[config.mk]
export PLATFORM = asap7
export DESIGN_NAME = mtp_array_resp
export DESIGN_NICKNAME = d
export VERILOG_FILES = /design/src/rtl/mtp_array_resp.sv
export SDC_FILE = /design/constraint.sdc
export NUM_CORES = 1
export LEC_CHECK = 0
export ABC_AREA = 0
export BUFFER_PORTS_ARGS = -buffer_cell BUFx2_ASAP7_75t_R
export CAP_MARGIN = 20
export CORE_MARGIN = 1
export CORE_UTILIZATION = 58
export CORNER = TC
export CTS_BUF_LIST = BUFx8_ASAP7_75t_R
export CTS_CLUSTER_DIAMETER = 40
export DETAILED_ROUTE_END_ITERATION = 12
export GPL_TIMING_DRIVEN = 0
export PLACE_DENSITY = 0.8
export SLEW_MARGIN = 20
export SYNTH_ARGS = -nofsm -noshare
export SYNTH_HDL_FRONTEND = slang
export SYNTH_SLANG_ARGS = --single-unit
[constraint.sdc]
# times in ps, capacitances in fF
create_clock -name rd_clk -period 320 [get_ports rd_clk]
set_clock_uncertainty 20 [all_clocks]
set_input_delay 32 -clock rd_clk [delete_from_list [all_inputs] [get_ports rd_clk]]
set_output_delay 32 -clock rd_clk [all_outputs]
set_load 1 [all_outputs]
[src/rtl/mtp_array_resp.sv]
// mtp_array_resp: synthesizable responder model of the 32x16 MTP fuse macro.
// Sits on the IE-side control pins. It serves recall/sense reads, and it commits
// programs only when the PROG&NVSTR pulse is long enough and was not aborted.
// The array is not cleared by rst_n, so its contents behave as nonvolatile.
module mtp_array_resp #(
  parameter int MDW      = 16,
  parameter int MDN      = 32,
  parameter int MAW      = 4,
  parameter int READ_LAT = 3,
  parameter int PROG_MIN = 16
) (
  input  logic           rd_clk,
  input  logic           rst_n,
  input  logic           FE,
  input  logic           RECALL,
  input  logic           SE,
  input  logic           PROG,
  input  logic           NVSTR,
  input  logic [MAW:0]   FUSEADR,
  input  logic [MDW-1:0] DATA_WR,
  output logic [MDW-1:0] DATA_RD,
  output logic           DATARDY,
  output logic           busy,
  output logic           prog_err
);

  localparam int LW = (READ_LAT > 1) ? $clog2(READ_LAT + 1) : 1;
  localparam int PW = $clog2(PROG_MIN + 1);

  typedef enum logic [2:0] {
    IDLE,
    RCL,
    SENSE,
    RDY,
    PSET,
    PHOLD,
    PEND
  } state_t;

  state_t          state;
  logic [4:0]      sync1, sync2;
  logic [4:1]      sync_q;
  logic [MAW:0]    addr;
  logic [MDW-1:0]  wdata;
  logic [LW-1:0]   lat_cnt;
  logic [PW-1:0]   pcnt;
  logic [MDW-1:0]  mem [MDN];

  logic fe_s, recall_s, se_s, prog_s, nvstr_s;
  logic recall_rise, prog_rise, recall_fall, se_fall, prog_fall, nvstr_fall;
  logic conflict_rise, addr_ok, pcnt_ok, mem_we;

  // Two-flop synchronizers for the asynchronous control pins
  always_ff @(posedge rd_clk or negedge rst_n) begin
    if (!rst_n) begin
      sync1 <= '0;
      sync2 <= '0;
    end else begin
      sync1 <= {NVSTR, PROG, SE, RECALL, FE};
      sync2 <= sync1;
    end
  end

  // One-cycle-delayed copies of the synced strobes, used for edge detection
  always_ff @(posedge rd_clk or negedge rst_n) begin
    if (!rst_n) sync_q <= '0;
    else        sync_q <= sync2[4:1];
  end

  assign fe_s     = sync2[0];
  assign recall_s = sync2[1];
  assign se_s     = sync2[2];
  assign prog_s   = sync2[3];
  assign nvstr_s  = sync2[4];

  assign recall_rise = recall_s & ~sync_q[1];
  assign recall_fall = ~recall_s & sync_q[1];
  assign se_fall     = ~se_s & sync_q[2];
  assign prog_rise   = prog_s & ~sync_q[3];
  assign prog_fall   = ~prog_s & sync_q[3];
  assign nvstr_fall  = ~nvstr_s & sync_q[4];

  // Flags the first cycle in which RECALL and PROG are both high, so a held conflict pulses once
  assign conflict_rise = recall_s & prog_s & ~(sync_q[1] & sync_q[3]);

  assign addr_ok = 32'(addr) < 32'(MDN);
  assign pcnt_ok = pcnt >= PW'(PROG_MIN);

  // A commit requires an unaborted PROG fall from PHOLD, with a long enough pulse and a valid address
  assign mem_we = (state == PHOLD) & fe_s & prog_fall & addr_ok & pcnt_ok;

  // Fuse array: no reset, so contents survive rst_n
  always_ff @(posedge rd_clk) begin
    if (mem_we) mem[addr] <= wdata;
  end

  // Control FSM with registered outputs
  always_ff @(posedge rd_clk or negedge rst_n) begin
    if (!rst_n) begin
      state    <= IDLE;
      busy     <= 1'b0;
      DATA_RD  <= '0;
      DATARDY  <= 1'b0;
      prog_err <= 1'b0;
      addr     <= '0;
      wdata    <= '0;
      lat_cnt  <= '0;
      pcnt     <= '0;
    end else begin
      prog_err <= 1'b0;
      if (state != IDLE && !fe_s) begin
        state   <= IDLE;
        busy    <= 1'b0;
        DATARDY <= 1'b0;
        if (state == PSET || state == PHOLD) prog_err <= 1'b1;
      end else begin
        case (state)
          IDLE: begin
            if (conflict_rise) begin
              prog_err <= 1'b1;
            end else if (fe_s && recall_rise) begin
              state <= RCL;
              busy  <= 1'b1;
              addr  <= FUSEADR;
            end else if (fe_s && prog_rise) begin
              state <= PSET;
              busy  <= 1'b1;
              addr  <= FUSEADR;
              wdata <= DATA_WR;
            end
          end
          RCL: begin
            if (se_s) begin
              state   <= SENSE;
              lat_cnt <= '0;
            end
          end
          SENSE: begin
            lat_cnt <= lat_cnt + 1'b1;
            if (lat_cnt == LW'(READ_LAT - 1)) begin
              state   <= RDY;
              DATA_RD <= addr_ok ? mem[addr] : '1;
            end
          end
          RDY: begin
            if (se_fall || recall_fall) begin
              state   <= IDLE;
              busy    <= 1'b0;
              DATARDY <= 1'b0;
            end else begin
              DATARDY <= 1'b1;
            end
          end
          PSET: begin
            if (nvstr_s) begin
              state <= PHOLD;
              pcnt  <= '0;
            end
          end
          PHOLD: begin
            if (prog_fall) begin
              state <= PEND;
              if (!addr_ok || !pcnt_ok) prog_err <= 1'b1;
            end else if (prog_s && nvstr_s && !pcnt_ok) begin
              pcnt <= pcnt + 1'b1;
            end
          end
          PEND: begin
            if (nvstr_fall) begin
              state <= IDLE;
              busy  <= 1'b0;
            end
          end
          default: begin
            state <= IDLE;
            busy  <= 1'b0;
          end
        endcase
      end
    end
  end

endmodule

==> results of run 1 <==
==> Yosys cell counts (2+ instances only) <==
cell type / n
OR3x1: 12
BUFx6f: 9
OR4x1: 27
OA211x2: 213
OR2x2: 47
INVx2: 3
OAI21x1: 49
AO222x2: 6
NAND2x2: 8
AND3x1: 153
AO21x1: 79
BUFx4f: 6
NAND2x1: 390
NOR3x2: 2
AND4x1: 8
OR5x1: 14
AO221x1: 8
INVx1: 249
DFFASRHQNx1: 64
AOI21x1: 359
BUFx2: 200
AND2x2: 233
AND2x4: 11
BUFx3: 54
NOR2x1: 8
OA21x2: 270
AO32x1: 9
DFFHQNx1: 512
AOI22x1: 2
==> power breakdown <==
group	total (mW)	internal, mW	leakage, nW	switching (mW)
Combinational	3.75	1.45	428	2.30
Sequential	2.28	2.24	120	0.0406
Clock	1.71	0.908	21.3	0.797
==> metrics by stage <==
stage	hold WS, ps	total power [mW]	area, sq um
after floorplan	-9.16	4.60	404
after global placement	17.5	5.43	414
after detailed placement	17.6	5.45	414
after CTS	1.46	7.43	481
after global routing	2.13	7.78	495
final	0.554	7.74	495
==> registers in the layout, indices dropped and copies added (netlist names) <==
name / flops
state: 3
DATA_RD: 16
pcnt: 5
mem: 512
sync2: 5
sync1: 5
prog_err: 1
wdata: 16
sync_q: 4
busy: 1
addr: 5
lat_cnt: 2
DATARDY: 1
==> metal layers <==
layer  global-route usage  part of all wire  wire length [microns]
M7                0.00210            0.0025                     34
M6                0.00224            0.0062                     85
M5                 0.0776             0.067                    919
M4                 0.0946              0.19                   2620
M3                  0.386              0.46                   6360
M2                  0.400              0.27                   3700
==> cell families (layout without fill, tap and decap cells) <==
kind of cell,after synthesis,after routing,share of synthesized area
AO/OA/AOI/OAI,997,997,0.277
adder cells (fa/ha/maj),1,1,0.000328
AND/OR/NAND/NOR,916,922,0.207
buffers and inverters,523,1017,0.0818
flip-flops,576,576,0.434
other,1,64,0.000109
==> worst max-delay path: stages (launching register included) <==
cell         delay [ps]
DFFASRHQNx1          77
NOR2x2               32
AND3x1               43
OA211x2              52
OR5x1                56
OR5x1                45
OA21x2               27
==> timing repair <==
action / in CTS / in global routing
cloned: 58 / 12
setup buffers: 105 / 60
setup endpoints to repair: 546 / 534
hold buffers: 114 / 0
pin swaps: 28 / 35
hold endpoints to repair: 90 / 0
==> worst paths after layout <==
kind / end / slack (ps) / cells after the start
max in group asynchronous: wdata[2] / 224 / 6
min in group rd_clk: sync1[4] / 5 / 6
worst min register to register: sync2[4] / 26 / 1
worst max-delay path: DATA_RD[2] / -42 / 6
worst min-delay path: DATARDY / 0.6 / 6
worst max register to register: DATA_RD[2] / -42 / 6
==> final cells by class <==
class | count | share of cell area
repair buffers | 380 | 0.0811
well taps | 241 | 0.0142
tie cells | 64 | 0.00566
flip-flops and latches | 576 | 0.351
inverters | 253 | 0.0226
clock inverters | 36 | 0.00354
plain buffers | 264 | 0.0745
multi-input cells | 1920 | 0.418
clock buffers | 84 | 0.0297
==> results.md, run 1 <==
* Critical Path Source: addr[2]
* Commonest non-fill, non-tap cell in the layout: DFFHQNx1
* Initial DRC Count at 835
* Worst Path Max Fanout at 7
* Share of cells above drive strength 1 at 0.450
* Vias after detailed routing at 33.6k
* Die X at 28.3 microns
* RSZ-0062 raised after global routing: yes
* Clock Tree Root: BUFx8
* Tcrit/Tclk final at 1.13
* Main synth FF type: DFFHQNx1
* Largest net degree at the start of global routing at 65
* Crit path arrival time at 430 ps
* Die Ht at 28.3 microns
* Antenna Cells at 0
* Yosys reg bits at 576
* Fmax achieved at 2760 MHz
* Fill cell count at 2711
* Outcome: complete, but fails checks
* Synth-to-Final Area Change at 23.7%
* Seq/Total Area, Yosys at 0.434
* Leak pwr at 569 nW
* Mapped Area at 400 sq um
* Worst-Skew Late Latency at 95 ps
* CP Data Required Time at 387 ps
* Via/cell ratio at 8.79
* Drt wl/cell at 3.59 microns
* Residual DRC at 0
* Syn Area/Cell at 0.133 sq um
* Die Footprint at 799 sq um
* Synth top area share at 0.373
* Most frequent cells in the layout: 512 x DFFHQNx1, 359 x AOI21x1, 329 x NAND2x1
* Sinks on Clock Net at 576
* Nets@finish at 3557
* Power per cell area at 15600 mW/mm^2
* Failing checks: setup timing
* Rows at 96
* IO buf count at 46
* Finished Layout Cells at 3818
* Final setup margin at -42.3 ps
* Slew Viols, Final at 0
* R2r startpoint: addr[2]
* Synth area leader: DFFHQNx1
* Dpl cells at 3364
* Syn Inst Count at 3014
* Area of the multi-input gates at 207 sq um
* Remaining Overflow, GRT at 0
* GP Congestion at 0.668
* Slew HR at 0.562
* Worst Hold Class: input pin to asynchronous set/reset pin
* CP Capture Type: flip-flop
* Final min period at 362 ps
* Core area at 679 sq um
* Post-layout util at 0.729
* H-Tree Level Count at 3
* DRT Pass-1 Iters at 5
* Seq. cell area at 174 sq um
* Post-DP HPWL at 8870 microns
* WS Path Type: flip-flop to flip-flop
* Worst-case vdd ir drop at 10600 uV
* CTS tree: done
* DP Worst Slack at -76.1 ps
* Max cap viols at 0
* Routed Antenna Nets at 0
* Vias in the first global route at 28.5k
* Io pins at 47
* Max Root-Sink Buffers at 3
* Hold violation count in the final report at 0
* First-pass GRT wire length at 18500 microns
* TritonCTS Buffers at 70
* All-Layer GR Usage at 0.195
* Async SR Flop Fraction at 0.111
* Type of origin of the critical path: flip-flop
* Clock-pin slew on the worst setup and hold paths at 16 ps
* Setup TNS at -12782 ps
* Yosys warning total at 1
* Initial core utilization at 0.589
* Setup-failing EPs final at 554
* Synth area leaders: DFFHQNx1 37%, AOI21x1 10%, NAND2x1 8.5%
* DRT Wirelength at 13700 microns
* Worst slew pin tran at 140 ps
* Number of distinct library cells after synthesis at 38
(Power assumes the default switching activity.)
==> run 2, diff against run 1 <==
Settings changed: CORE_UTILIZATION 58 to 60, PLACE_DENSITY 0.8 to 0.79.
Clock period 320 ps to 410 ps, I/O delays scaled along.
==> run 2 against run 1 <==
- the flow still finishes with violations (setup timing)
- total power is 26% lower
- die area is 3.1% lower
- hold slack better by 3.0 ps
- worst setup slack better by 41 ps
- clock-buffer cell count is 8 higher
- cell area is 12% lower
- critical path type unchanged
- largest power group unchanged
==> results.md, run 2 (synthesized netlist as in run 1, its figures left out) <==
* Outcome: complete, but fails checks
* Failing checks: setup timing
* DP Worst Slack at 0.595 ps (+76.7 ps)
* Worst-case vdd ir drop at 7240 uV (-32%)
* Routed Antenna Nets at 0 (unchanged)
* Worst-Skew Late Latency at 91 ps (-5 ps)
* Initial core utilization at 0.605 (+0.0162)
* Post-DP HPWL at 8950 microns (+0.89%)
* Max Root-Sink Buffers at 3 (unchanged)
* DRT Wirelength at 12100 microns (-12%)
* Slew HR at 0.566 (+0.00423)
* Worst Hold Class: input pin to flip-flop
* R2r endpoint: mem[24][11]
* M2 wire length at 3620 microns (-2.1%)
* Worst slew pin tran at 139 ps (-1.35 ps)
* Critical Path Source: addr[3]
* Io pins at 47 (unchanged)
* Vias in the first global route at 26.6k (-6.5%)
* CP Capture Type: flip-flop
* Final min period at 411 ps (+49.0 ps)
* WS Path Type: flip-flop to flip-flop
* Finished Layout Cells at 3574 (-6.4%)
* Rows at 95 (-1.0%)
* TritonCTS Buffers at 70 (unchanged)
* R2r startpoint: addr[3]
* Synth-to-Final Area Change at 9.35%
* R2R depth at 7 (+1)
* CTS tree: done
* Die Ht at 27.8 microns (-1.6%)
* CP Data Required Time at 463 ps (+75 ps)
* Reg-to-reg setup timing slack at -1 ps (+41 ps)
* Sinks on Clock Net at 576 (unchanged)
* Largest Register: mem
* Final setup margin at -1.35 ps (+41.0 ps)
* Final Total Pwr at 5.70 mW (-26%)
* IO buf count at 46 (unchanged)
* Remaining Overflow, GRT at 0 (unchanged)
* Nets@finish at 3316 (-6.8%)
* Max cap viols at 0 (unchanged)
* Vias after detailed routing at 30.8k (-8.2%)
* Fill cell count at 3275 (+21%)
* Tcrit/Tclk final at 1.00 (-0.129)
* Crit path arrival time at 464 ps (+34 ps)
* Power per cell area at 13000 mW/mm^2 (-17%)
* H-Tree Level Count at 3 (unchanged)
* Worst hold start: FUSEADR[1]
* Post-CTS Setup Bufs at 0 (-100%)
* RSZ-0062 raised after global routing: no
* Die Footprint at 774 sq um (-3.1%)
* Dpl cells at 3361 (-0.089%)
* Drt wl/cell at 3.40 microns (-5.5%)
* Initial DRC Count at 651 (-22%)
* Worst Setup EP: mem[24][11]
* Most frequent cells in the layout: 512 x DFFHQNx1, 389 x NAND2x1, 359 x AOI21x1
* Leak pwr at 428 nW (-25%)
* Share of cells above drive strength 1 at 0.390 (-0.0595)
* Setup-failing EPs final at 4 (-99%)
* Residual DRC at 0 (unchanged)
* Clock-pin slew on the worst setup and hold paths at 16 ps (about the same)
* All-Layer GR Usage at 0.185 (-0.00973)
* Routed wl M3 at 5670 microns (-11%)
* Worst Path Max Fanout at 10 (+3)
* Fmax achieved at 2430 MHz (-12%)
* Commonest non-fill, non-tap cell in the layout: DFFHQNx1
* Slew Viols, Final at 0 (unchanged)
* Via/cell ratio at 8.62 (-1.9%)
* GP Congestion at 0.675 (+0.93%)
* Biggest regs: mem: 512 flops, DATA_RD: 16 flops, wdata: 16 flops
* WL M4 at 2250 microns (-14%)
* First-pass GRT wire length at 17000 microns (-8.0%)
* Hold violation count in the final report at 0 (unchanged)
* Core area at 661 sq um (-2.7%)
* Antenna Cells at 0 (unchanged)
* Max reg flops at 512 (unchanged)
* Largest net degree at the start of global routing at 65 (unchanged)
* Clock Tree Root: BUFx8
* DRT Pass-1 Iters at 4 (-1)
* Type of origin of the critical path: flip-flop
* Die X at 27.8 microns (-1.6%)
==> run 2: cell types whose count changed in the layout (fill, tap and decap cells not counted), moves of 8 or more <==
cell / before / now
NAND2x2: 73 / 9
BUFx6f: 171 / 9
BUFx2: 248 / 337
BUFx4f: 18 / 6
AND2x4: 152 / 11
NAND2x1: 329 / 389
BUFx12f: 78 / 1
AND2x2: 92 / 233
BUFx3: 124 / 55
BUFx8: 85 / 93
==> run 2: worst min-delay path by stage <==
stage | end | slack [ps] | cells past startpoint
floorplan | DATARDY | -0.2 | 0
global placement | sync1[4] | 26 | 1
detailed placement | sync1[4] | 26 | 1
CTS | addr[4] | 0.2 | 5
global route | addr[1] | 1 | 5
finish | addr[1] | 4 | 5
==> run 2: layout make-up <==
| type | count | area [sq um] | share of cell area |
|---|---|---|---|
| Tap cell | 238 | 6.94 | 0.0159 |
| Sequential cell | 576 | 174 | 0.397 |
| Timing Repair Buffer | 139 | 10.2 | 0.0234 |
| Clock buffer | 92 | 16.1 | 0.0368 |
| Inverter | 253 | 11.2 | 0.0255 |
| Clock inverter | 28 | 1.31 | 0.00300 |
| Multi-Input combinational cell | 1914 | 194 | 0.443 |
| Tie cell | 64 | 2.80 | 0.00640 |
| Buffer | 270 | 21.6 | 0.0493 |
==> run 2: worst max-delay path: stages, from the launching register on <==
cell	delay [ps]
DFFASRHQNx1	88
INVx1	52
AND3x1	47
BUFx2	45
NAND2x1	43
BUFx3	47
AND2x2	28
AOI21x1	12
==> run 2: report_power, final <==
group | switching, mW | internal [mW]
sequential | 0.0378 | 1.75
clock | 0.607 | 0.769
combinational | 1.66 | 0.879
==> run 2: through the flow <==
step / util / TNS, ps / hold WS (ps) / area, sq um
3_3_place_gp: 0.625 / 0 / 26.4 / 413
3_5_place_dp: 0.625 / 0 / 26.5 / 413
2_1_floorplan: - / 0 / -0.163 / 403
6_report: 0.662 / -3.08 / 3.57 / 437
4_1_cts: 0.662 / 0 / 0.164 / 437
5_1_grt: 0.662 / 0 / 1.13 / 437
==> run 2: repair_timing <==
item	in CTS	in global routing
hold buffers	93	0
endpoints found under the setup margin	0	10
endpoints found under the hold margin	90	0
==> run 2: routing by layer <==
| layer | vias up | track usage | part of all wire |
|---|---|---|---|
| M1 | 10595 | - | - |
| M2 | 16680 | 0.409 | 0.30 |
| M3 | 3143 | 0.368 | 0.47 |
| M4 | 384 | 0.0764 | 0.19 |
| M5 | 20 | 0.0592 | 0.048 |
| M6 | 0 | 0 | 0.0019 |
| M7 | - | 0 | 0 |
==> run 3, diff against run 2 <==
Settings changed: CORE_UTILIZATION 60 to 58, PLACE_DENSITY 0.79 to 0.8, REMOVE_ABC_BUFFERS set to 1.
Clock period 410 ps to 350 ps, I/O delays scaled along.
==> run 3 against run 2 <==
- the run still ends with setup timing unresolved
- worst setup slack lost 87 ps
- critical path depth rose by 6
- global-route usage down 3.3 points
- largest power group unchanged
- highest routed layer is now M7
==> results.md, run 3 (synthesized netlist as in run 1, its figures left out) <==
* Worst slew pin tran at 173 ps (+34.2 ps)
* CP Data Required Time at 405 ps (-58 ps)
* Power per cell area at 14700 mW/mm^2 (+13%)
* Initial core utilization at 0.589 (-0.0162)
* Initial DRC Count at 750 (+15%)
* Setup TNS at -26154 ps (-26150 ps)
* TritonCTS Buffers at 69 (-1.4%)
* Max Root-Sink Buffers at 3 (unchanged)
* R2r startpoint: addr[0]
* Tcrit/Tclk final at 1.25 (+0.248)
* Via/cell ratio at 8.58 (-0.54%)
* DP Worst Slack at -365 ps (-366 ps)
* DRT Pass-1 Iters at 5 (+1)
* Die X at 28.3 microns (+1.6%)
* Vias in the first global route at 26.8k (+0.53%)
* Setup-failing EPs final at 533 (+529)
* Min-Delay Path Depth at 6 (+1)
* Routed Antenna Nets at 0 (unchanged)
* First-pass GRT wire length at 15300 microns (-9.9%)
* Critical Path Source: addr[0]
* Cell family with most CP delay: buffers and inverters
* WS Path Type: flip-flop to flip-flop
* Cell depth of the worst setup path at 13 (+6)
* Most frequent cells in the layout: 512 x DFFHQNx1, 359 x AOI21x1, 339 x NAND2x1
* Die Ht at 28.3 microns (+1.6%)
* Remaining Overflow, GRT at 0 (unchanged)
* Io pins at 47 (unchanged)
* Largest net degree at the start of global routing at 51 (-22%)
* H-Tree Level Count at 3 (unchanged)
* Biggest regs: mem: 512 flops, DATA_RD: 16 flops, wdata: 16 flops
* Die Footprint at 799 sq um (+3.2%)
* Slew Viols, Final at 0 (unchanged)
* Vias after detailed routing at 32.6k (+5.6%)
* Most used cell, CP: BUFx12f
* Sinks on Clock Net at 576 (unchanged)
* RSZ-0062 raised after global routing: yes
* Critical path's slowest cell: DFFASRHQNx1
* GP Congestion at 0.569 (-16%)
* Worst hold start: NVSTR
* CP peak stage delay at 70 ps (-18 ps)
* IO buf count at 46 (unchanged)
* Synth-to-Final Area Change at 24.5%
* CP Capture Type: flip-flop
* Drt wl/cell at 3.24 microns (-4.7%)
* Clock-pin slew on the worst setup and hold paths at 17 ps (about the same)
* Leak pwr at 556 nW (+30%)
* Share of cells above drive strength 1 at 0.443 (+0.0530)
* Largest Register: mem
* Crit path arrival time at 493 ps (+29 ps)
* Residual DRC at 0 (unchanged)
* Core area at 679 sq um (+2.7%)
* Worst-Skew Late Latency at 97 ps (+6 ps)
* Type of origin of the critical path: flip-flop
* Max cap viols at 0 (unchanged)
* Clock Tree Root: BUFx8
* Worst Path Max Fanout at 7 (-3)
* Max reg flops at 512 (unchanged)
* Hold violation count in the final report at 0 (unchanged)
* DRT Wirelength at 12300 microns (+1.3%)
* Post-DP HPWL at 6110 microns (-32%)
* Fill cell count at 2345 (-28%)
* Nets@finish at 3531 (+6.5%)
* Commonest non-fill, non-tap cell in the layout: DFFHQNx1
* Final min period at 438 ps (+26.7 ps)
* Outcome: complete, but fails checks
* Antenna Cells at 0 (unchanged)
* Rows at 96 (+1.1%)
* Worst Hold Class: input pin to flip-flop
* Reg-to-reg setup timing slack at -88 ps (-87 ps)
* CTS tree: done
* CP bufs+invs at 8 (+5)
* Final setup margin at -88.1 ps (-86.7 ps)
* Worst-case vdd ir drop at 11300 uV (+55%)
* Failing checks: setup timing
* All-Layer GR Usage at 0.152 (-0.0333)
* Fmax achieved at 2280 MHz (-6.1%)
* Slew HR at 0.459 (-0.107)
* R2R depth at 13 (+6)
* Critical path cell sequence: BUFx6f > BUFx12f > BUFx12f > BUFx12f > INVx13 > BUFx24 > OR3x2 > NOR3x2 > BUFx12f > BUFx12f > NAND2x2 > AND2x4 > AOI21x1
## run 3: changes by cell type in the layout (fill, tap and decap cells not counted), moves of 23 or more
cell     before  now
AND2x2      233   95
AND2x4       11  150
AND2x6        0   23
BUFx12f       1   67
BUFx2       337  164
BUFx3        55  141
BUFx6f        9  167
NAND2x1     389  339
NAND2x2       9   86
## run 3: report_power, final
| group | switching [mW] | leakage, nW | internal (mW) | total (mW) |
|---|---|---|---|---|
| clock | 0.740 | 21.5 | 0.833 | 1.57 |
| combinational | 1.93 | 414 | 1.67 | 3.61 |
| sequential | 0.101 | 120 | 2.05 | 2.15 |
| total | 2.77 | 556 | 4.55 | 7.33 |
## run 3: final timing paths
check / endpoint
setup / recovery: mem[4][13]
hold / removal: sync1[4]
setup reg to reg: mem[4][13]
hold reg to reg: sync2[3]
max in group asynchronous: DATA_RD[14]
min in group asynchronous: wdata[8]
## run 3: cell type report
type                            instances  area, sq um  share of cell area
Multi-Input combinational cell       1966          213               0.429
Tap cell                              241         7.03              0.0141
Sequential cell                       576          174               0.348
Timing Repair Buffer                  570         72.8               0.146
Clock buffer                           84         14.7              0.0295
Clock inverter                         39         1.94             0.00389
Inverter                              253         11.5              0.0230
Tie cell                               64         2.80             0.00562
Timing Repair inverter                  3        0.350            0.000703
## run 3: worst reg2reg max path, stage by stage, from the launching register on
cell and delay [ps]:
DFFASRHQNx1 70, BUFx6f 29, BUFx12f 21, BUFx12f 19
BUFx12f 17, INVx13 9, BUFx24 25, OR3x2 51
NOR3x2 27, BUFx12f 26, BUFx12f 35, NAND2x2 26
AND2x4 30, AOI21x1 13
## run 3: timing repair
item | in CTS | in global routing
setup buffers | 108 | 139
endpoints found under the setup margin | 543 | 534
hold endpoints to repair | 90 | 0
gates resized for setup | 195 | 261
pin swaps | 46 | 90
hold buffers | 114 | 0
cloned | 48 | 47
## run 3: metal layers
metal,GRT usage,up-vias,wire length [microns]
M1,-,11082,-
M6,0,10,38
M3,0.324,3451,6120
M4,0.0481,587,2100
M2,0.334,17392,3310
M7,0,-,44
M5,0.0348,37,679
## run 3: metrics by stage
| step | total power, mW | util | cells | area [sq um] | hold slack, ps |
|---|---|---|---|---|---|
| 6_report | 7.33 | 0.734 | 3796 | 498 | 9.00 |
| 5_1_grt | 7.41 | 0.734 | 3796 | 498 | 4.81 |
| 4_1_cts | 6.83 | 0.686 | 3615 | 466 | 4.54 |
| 3_5_place_dp | 4.94 | 0.608 | 3224 | 413 | 20.5 |
| 3_3_place_gp | 3.81 | 0.577 | 3094 | 392 | 20.5 |
| 2_1_floorplan | 3.63 | - | 2807 | 381 | -6.16 |
